**src/rtl/complex_divider_seq.sv**
```systemverilog
// rtl/complex_divider_seq.sv - sequential complex divider q = a*conj(b)/|b|^2
`timescale 1ns/1ps
module complex_divider_seq #(
    parameter int W    = 16,
    parameter int FRAC = 14
) (
    input  logic         clk,
    input  logic         rst_n,
    input  logic         in_valid,
    output logic         in_ready,
    input  logic [W-1:0] ar,
    input  logic [W-1:0] ai,
    input  logic [W-1:0] br,
    input  logic [W-1:0] bi,
    output logic         out_valid,
    input  logic         out_ready,
    output logic [W-1:0] qr,
    output logic [W-1:0] qi,
    output logic         sat,
    output logic         dz
);
    localparam int AW = 2*W + 1;
    localparam int NB = AW + FRAC;
    localparam int CW = $clog2(NB);

    typedef enum logic [2:0] {IDLE, MUL, DIV, FIN, HOLD} state_t;
    state_t state, state_nxt;

    logic [W-1:0]          ar_q, ai_q, br_q, bi_q;
    logic [CW-1:0]         cnt;
    logic signed [AW-1:0]  nr, ni;
    logic [AW-1:0]         den, den_fin, mag_r, mag_i;
    logic [NB-1:0]         dq_r, dq_i;
    logic [AW-1:0]         rem_r, rem_i;
    logic                  neg_r, neg_i, dz_pend;
    logic [W-1:0]          mul_x, mul_y;
    logic signed [2*W-1:0] prod;
    logic signed [AW-1:0]  prod_x;
    logic [AW:0]           trial_r, trial_i;
    logic                  ge_r, ge_i;
    logic [W:0]            fin_r, fin_i;

    // Returns {clipped, value}: reapplies the sign and clamps to the W-bit range.
    function automatic logic [W:0] fin_half(input logic neg, input logic [NB-1:0] mag);
        logic [NB-1:0] lim;
        lim = neg ? NB'(2**(W-1)) : NB'(2**(W-1) - 1);
        if (mag > lim)
            fin_half = {1'b1, neg, {(W-1){~neg}}};
        else
            fin_half = {1'b0, (neg ? W'(-mag[W-1:0]) : mag[W-1:0])};
    endfunction

    always_comb begin
        mul_x = ar_q;
        mul_y = br_q;
        case (cnt[2:0])
            3'd1:    begin mul_x = ai_q; mul_y = bi_q; end
            3'd2:    begin mul_x = ai_q; mul_y = br_q; end
            3'd3:    begin mul_x = ar_q; mul_y = bi_q; end
            3'd4:    begin mul_x = br_q; mul_y = br_q; end
            3'd5:    begin mul_x = bi_q; mul_y = bi_q; end
            default: begin mul_x = ar_q; mul_y = br_q; end
        endcase
        prod    = $signed({{W{mul_x[W-1]}}, mul_x}) * $signed({{W{mul_y[W-1]}}, mul_y});
        prod_x  = {prod[2*W-1], prod};
        den_fin = den + prod_x;
        mag_r   = nr[AW-1] ? -nr : nr;
        mag_i   = ni[AW-1] ? -ni : ni;
        trial_r = {rem_r, dq_r[NB-1]};
        trial_i = {rem_i, dq_i[NB-1]};
        ge_r    = trial_r >= {1'b0, den};
        ge_i    = trial_i >= {1'b0, den};
        fin_r   = fin_half(neg_r, dq_r);
        fin_i   = fin_half(neg_i, dq_i);
    end

    always_ff @(posedge clk) begin
        if (!rst_n) state <= IDLE;
        else        state <= state_nxt;
    end

    always_comb begin
        state_nxt = state;
        case (state)
            IDLE: if (in_valid) state_nxt = MUL;
            MUL:  if (cnt == CW'(5)) state_nxt = (den_fin == '0) ? FIN : DIV;
            DIV:  if (cnt == CW'(NB-1)) state_nxt = FIN;
            FIN:  state_nxt = HOLD;
            HOLD: if (out_ready) state_nxt = IDLE;
            default: state_nxt = IDLE;
        endcase
    end

    assign in_ready  = (state == IDLE);
    assign out_valid = (state == HOLD);

    always_ff @(posedge clk) begin
        if (!rst_n) begin
            ar_q <= '0; ai_q <= '0; br_q <= '0; bi_q <= '0;
            cnt <= '0; nr <= '0; ni <= '0; den <= '0;
            dq_r <= '0; dq_i <= '0; rem_r <= '0; rem_i <= '0;
            neg_r <= 1'b0; neg_i <= 1'b0; dz_pend <= 1'b0;
            qr <= '0; qi <= '0; sat <= 1'b0; dz <= 1'b0;
        end else begin
            case (state)
                IDLE: if (in_valid) begin
                    ar_q <= ar; ai_q <= ai; br_q <= br; bi_q <= bi;
                    cnt  <= '0;
                end
                MUL: begin
                    cnt <= cnt + CW'(1);
                    case (cnt[2:0])
                        3'd0: nr  <= prod_x;
                        3'd1: nr  <= nr + prod_x;
                        3'd2: ni  <= prod_x;
                        3'd3: ni  <= ni - prod_x;
                        3'd4: den <= prod_x;
                        3'd5: begin
                            // Last product lands here; the dividers are seeded in the same edge.
                            den     <= den_fin;
                            dz_pend <= (den_fin == '0);
                            neg_r   <= nr[AW-1];
                            neg_i   <= ni[AW-1];
                            dq_r    <= {mag_r, {FRAC{1'b0}}};
                            dq_i    <= {mag_i, {FRAC{1'b0}}};
                            rem_r   <= '0;
                            rem_i   <= '0;
                            cnt     <= '0;
                        end
                        default: ;
                    endcase
                end
                DIV: begin
                    cnt   <= cnt + CW'(1);
                    dq_r  <= {dq_r[NB-2:0], ge_r};
                    dq_i  <= {dq_i[NB-2:0], ge_i};
                    rem_r <= ge_r ? AW'(trial_r - {1'b0, den}) : trial_r[AW-1:0];
                    rem_i <= ge_i ? AW'(trial_i - {1'b0, den}) : trial_i[AW-1:0];
                end
                FIN: begin
                    if (dz_pend) begin
                        qr <= '0; qi <= '0; sat <= 1'b0; dz <= 1'b1;
                    end else begin
                        qr  <= fin_r[W-1:0];
                        qi  <= fin_i[W-1:0];
                        sat <= fin_r[W] | fin_i[W];
                        dz  <= 1'b0;
                    end
                end
                default: ;
            endcase
        end
    end
endmodule

```
**config.mk**
```make
export PLATFORM = asap7
export DESIGN_NAME = complex_divider_seq
export DESIGN_NICKNAME = d
export VERILOG_FILES = /design/src/rtl/complex_divider_seq.sv
export SDC_FILE = /design/constraint.sdc
export NUM_CORES = 2
export LEC_CHECK = 0
export BUFFER_PORTS_ARGS = -buffer_cell BUFx2_ASAP7_75t_R
export CAP_MARGIN = 20
export CORE_UTILIZATION = 65
export CORNER = TC
export CTS_BUF_LIST = BUFx2_ASAP7_75t_R
export CTS_CLUSTER_SIZE = 25
export DETAILED_ROUTE_END_ITERATION = 7
export PLACE_DENSITY_LB_ADDON = 0.1
export SLEW_MARGIN = 10
export SYNTH_ARGS = -nofsm -noshare
export SYNTH_HDL_FRONTEND = slang
export SYNTH_SLANG_ARGS = --single-unit
```
**constraint.sdc**
```tcl
# times in ps, capacitances in fF
create_clock -name clk -period 2940 [get_ports clk]
set_clock_uncertainty 15 [all_clocks]
set_input_delay 0 -clock clk [delete_from_list [all_inputs] [get_ports clk]]
set_output_delay 0 -clock clk [all_outputs]
set_load 1 [all_outputs]
```
; Yosys cells after proc, flatten, opt, wreduce, memory -nomap -nowiden
; Cells that the tools add are included.
[totals]
input_bits = 68
regBits = 369
[op_classes]
reduce_logical = 18
n_eq_ne = 16
add_sub_neg = 10
muxes = 35
n_lt_le_gt_ge = 4
n_mul = 1
bitwise = 3
[op_table]
columns = operator, count
row1 = 33-bit case mux with 2 select lines, 5
row2 = 47-bit case mux with 2 select lines, 2
row3 = 33-bit two-way mux, 5
row4 = 16-bit two-way mux, 7
row5 = 47-bit by 16-bit > comparator with 1-bit output, 2
row6 = 47-bit two-way mux, 2
row7 = 34-bit by 33-bit >= comparator with 1-bit output, 2
row8 = 33-bit negator, 2
row9 = 33-bit subtractor, 2
row10 = 16-bit case mux with 3 select lines, 1
row11 = 17-bit two-way mux, 2
row12 = 33-bit by 32-bit adder with 33-bit output, 1
row13 = 33-bit adder, 1
row14 = 33-bit logical NOT, 1
row15 = 33-bit by 32-bit subtractor with 33-bit output, 1
row16 = 16-bit by 16-bit multiplier with 32-bit output, 1
row17 = 16-bit negator, 2
row18 = 6-bit case mux with 3 select lines, 1
row19 = 3-bit case mux with 5 select lines, 1
row20 = 2-bit AND reduction, 7
row21 = "3-bit by 2-bit == test with 1-bit output, second input constant", 4
row22 = 3-bit two-way mux, 4
row23 = 6-bit two-way mux, 2
row24 = "3-bit == test, second input constant", 3
row25 = other kinds (15), 26

; Longest topological paths before layout
[depth]
ltp_word = 9
ltp_mapped = 42
ltp_nobuf = 39

; Worst setup path after synthesis
; OpenSTA, ideal clock, no wires.
[synth_path]
kind = flip-flop to flip-flop
start = register cnt[2]
end = register nr[32]
setup_slack_ps = 1475.2
required_time_ps = 2918.2
setup_time_ps = 6.8
arrival_time_ps = 1443.0
path_stages_with_launch = 41
cell_sequence = DFFHQNx1 BUFx6f BUFx2 BUFx2 AND2x2 AO21x1 OA222x2 BUFx2 NOR2x1 FAx1 INVx1 FAx1 XOR2x2 AND3x1 OR2x2 XOR2x2 FAx1 XOR2x2 [... 5 more ...] FAx1 INVx1 OR3x1 AO22x1 AND4x1 MAJx2 MAJx2 MAJx2 AO221x1 AO221x1 AOI22x1 OR5x1 AND3x2 AOI21x1 AO32x1 OA21x2 OR3x1 OA211x2
[synth_via]
elab_chain_cells = 6
elab_cells_between_ends = 15
[synth_lines]
columns = item, line_no
row1 = "start, declared", 30  ; logic [CW-1:0] cnt;
row2 = "start signal, assigned", 111  ; cnt <= cnt + CW'(1);
row3 = "start signal, assigned", 134  ; cnt <= cnt + CW'(1);
row4 = "3-bit by 2-bit == test with 1-bit output, or another cell as far along", 56  ; case (cnt[2:0])
row5 = 2-bit OR reduction (no source line) or 3-bit OR reduction (tied branches), --
row6 = 16-bit case mux with 3 select lines or 16-bit two-way mux (tied branches), 56
row7 = 16-bit by 16-bit multiplier with 32-bit output, 64  ; prod = $signed({{W{mul_x[W-1]}}, mul_x}) * $signed({{W{mul_y[W-1]}}, mul_y});
row8 = 33-bit by 32-bit adder with 33-bit output, 114  ; 3'd1: nr <= nr + prod_x;
row9 = 33-bit case mux with 2 select lines, 112  ; case (cnt[2:0])
row10 = "end signal, assigned", 113  ; 3'd0: nr <= prod_x;
row11 = "end signal, assigned", 114
row12 = "end, declared", 31  ; logic signed [AW-1:0] nr, ni;
; Parallel ways exist; a longest one is shown, timed or not.
; A chain may end at the register's enable or synchronous reset.

; Worst setup path in the final report
[layout_path]
start = register cnt[1]
end = register nr[32]
; Same word-level chain as after synthesis.

==> summary.md <==
| Metric | Value |
|---|---|
| Synth Register Bits | `369` |
| Compound-Gate Fraction of Synth Area | `0.2590` |
| Post-synth cell types | `53` |
| Area delta synth->final | `6.473%` |
| Critical Path Sink Type | `flip-flop` |
| Vias per Instance | `8.344` |
| Startpoint types | `flip-flop` |
| Adder-Cell Fraction of Synth Area | `0.1143` |
| Final WL | `16130 µm` |
| Number of global-route vias before repair | `44610` |
| Syn. warnings | `1` |
| CTS Buf Count | `74` |
| H-Tree Depth | `3` |
| Core area | `937.5 µm²` |
| Required time worst endpoint | `3037 ps` |
| First-pass GRT wire length | `24310 µm` |
| Drt first-iter violations | `1421` |
| Fmax | `0.5896 GHz` |
| Simple-gate share of the synthesized area | `0.2574` |
| Vias | `50280` |
| DPL Wire Length | `10860 µm` |
| TNS Setup | `0 ps` |
| Fin crit share | `0.5769` |
| # clock sinks | `369` |
| RSZ-0062 raised after global routing | `false` |
| CP Max Fanout | `22` |
| Hold Path Class | `primary input to flip-flop` |
| First-pass iteration count of the detailed router | `5` |
| # IOs | `104` |
| Final setup viols | `0` |
| CTS tree | `built` |
| Hold Fails Final Rpt | `0` |
| Main combinational cell family by area after synthesis | `compound AO/OA/AOI/OAI gates` |
| FP Rows | `113` |
| DR WL M3 | `8019 µm` |
| Most frequent cells in the layout | `BUFx2 (736), INVx1 (661), AND2x2 (432)` |
| Layout filler cell count | `4918` |
| Maximum Capacitance Violations | `0` |
| Initial Util | `0.6567` |
| Post-DRT Antenna Nets | `0` |
| Post-synth ARST share | `0` |
| Syn Nets | `5633` |
| Highest routed layer | `M7` |
| Final Max Slew Viols | `0` |
| Total track usage | `0.1763` |
| Sequential area share after synthesis | `0.1748` |
| Commonest non-fill, non-tap cell in the layout | `BUFx2` |
| Die footprint | `0.001074 mm²` |
| Routed wl M4 | `2073 µm` |
| Ant diodes | `0` |
| Run status | `finished, final reports clean` |
| Share of post-route cells with drive strength above 1 | `0.4135` |
| Data arrival, critical path | `1794 ps` |
| # DRC | `0` |
| Count of input and output buffers | `103` |
| Worst path slowest cell | `DFFHQNx1` |
| Syn avg cell area | `0.1158 µm²` |
| Largest net degree at the start of global routing | `123` |
| Routed len/inst | `2.677 µm` |
| CTS Root Cell | `BUFx2` |
| Die width | `32.77 µm` |
| Post-Synthesis Cells | `5316` |
| Die height | `32.77 µm` |
| Final Net Count | `6000` |
| Clk slew on worst S/H paths | `28 ps` |
| M2 Routed Length | `5192 µm` |
| Overflow left after global routing | `0` |
| Netlist Area Pre-Place | `615.6 µm²` |
| Post-synthesis xor/xnor area fraction | `0.1023` |
| Actual slew at the worst max-slew pin | `266.0 ps` |
| RD Place Congestion | `0.6226` |
| Min cycle time layout | `1696 ps` |
| Max clock buf depth | `3` |
| Max_slew headroom | `0.1687` |
| Later-pin clock latency in the skew report | `134 ps` |
| Main flop type after synthesis | `DFFHQNx1` |
| Worst stage delay on the critical path | `137 ps` |
| Setup CP Type | `flip-flop to flip-flop` |
==> per-stage QoR <==
| step | cells | worst slack [ps] | hold slack, ps | instance area [µm²] | util |
|---|---|---|---|---|---|
| 3_3_place_gp | 5362 | 1308 | 18.79 | 607.0 | 0.6475 |
| 2_1_floorplan | 5316 | 1475 | 0.1325 | 615.6 | - |
| 4_1_cts | 6025 | 1272 | 0.2352 | 655.0 | 0.6987 |
| 6_report | 6026 | 1244 | 14.77 | 655.5 | 0.6992 |
| 3_5_place_dp | 5362 | 1285 | 18.85 | 607.0 | 0.6475 |
| 5_1_grt | 6026 | 1204 | 1.526 | 655.5 | 0.6992 |
==> per-layer routing <==
layer  track usage  up-vias
M7        0.003830        -
M6       0.0003453       20
M5         0.05869       25
M4         0.04857      584
M3          0.3666     3949
M2          0.3825    27420
M1               -    18290
==> worst max-delay path: cells and delay by family, from the launching register on <==
kind	cells	cell delay, ps
fa+ha+maj	7	408
xor+xnor	4	185
flops	1	137
simple gates	11	470
buf+inv	4	84
compound gates	10	372
==> final timing paths <==
path | startpoint | end | slack [ps] | depth (start not counted)
worst max-delay path | cnt[1] | nr[32] | 1244 | 36
worst min-delay path | out_ready | state[2] | 15 | 11
worst max register to register | cnt[1] | nr[32] | 1244 | 36
worst min register to register | cnt[4] | cnt[4] | 50 | 1
==> kinds of logic after synthesis <==
group / count (synthesis)
AO/OA/AOI/OAI: 1379
XOR/XNOR: 392
adder cells (fa/ha/maj): 398
buffers and inverters: 1037
flip-flops: 369
AND/OR/NAND/NOR: 1741
==> registers in the layout (all words and copies together) (netlist names), 33 cells and up <==
signal,count
den,33
rem_i,33
nr,33
ni,33
rem_r,33
dq_r,47
dq_i,47
==> what timing repair did <==
item	CTS	global route
setup buffers	0	0
endpoints found under the hold margin	246	0
resized for setup	0	0
setup endpoints to repair	0	0
hold buffers	527	0
==> cell usage after synthesis (36+ instances only) <==
cell	count	area, µm²
OR3x1	215	18.81
DFFHQNx1	369	107.6
FAx1	249	50.83
AO21x1	382	33.42
NAND2x1	326	28.52
AOI21x1	89	10.38
AND5x1	36	4.199
NOR2x1	257	22.48
AO22x1	50	6.561
OAI22x1	87	12.68
AND2x2	432	37.79
AO32x1	79	9.215
MAJx2	149	19.55
OAI21x1	104	12.13
BUFx2	355	25.88
OA211x2	192	22.39
AND3x1	193	16.88
OR4x1	37	3.776
INVx1	662	28.96
OA21x2	220	22.45
OR2x2	116	10.15
XNOR2x2	306	49.08
AND4x1	76	7.757
XOR2x2	80	12.83
==> final cells by class <==
type | instances | area, µm² | area share
clock buffer | 107 | 7.800 | 0.01190
clock inverter | 29 | 1.823 | 0.002780
inverter | 667 | 29.32 | 0.04473
multi-input combinational | 3910 | 451.2 | 0.6884
sequential | 369 | 107.6 | 0.1642
tap | 283 | 8.252 | 0.01259
timing repair buffer | 661 | 49.41 | 0.07538
Power is not shown: default switching activity piles up to over one toggle a cycle in this logic, so the estimate is an artifact.
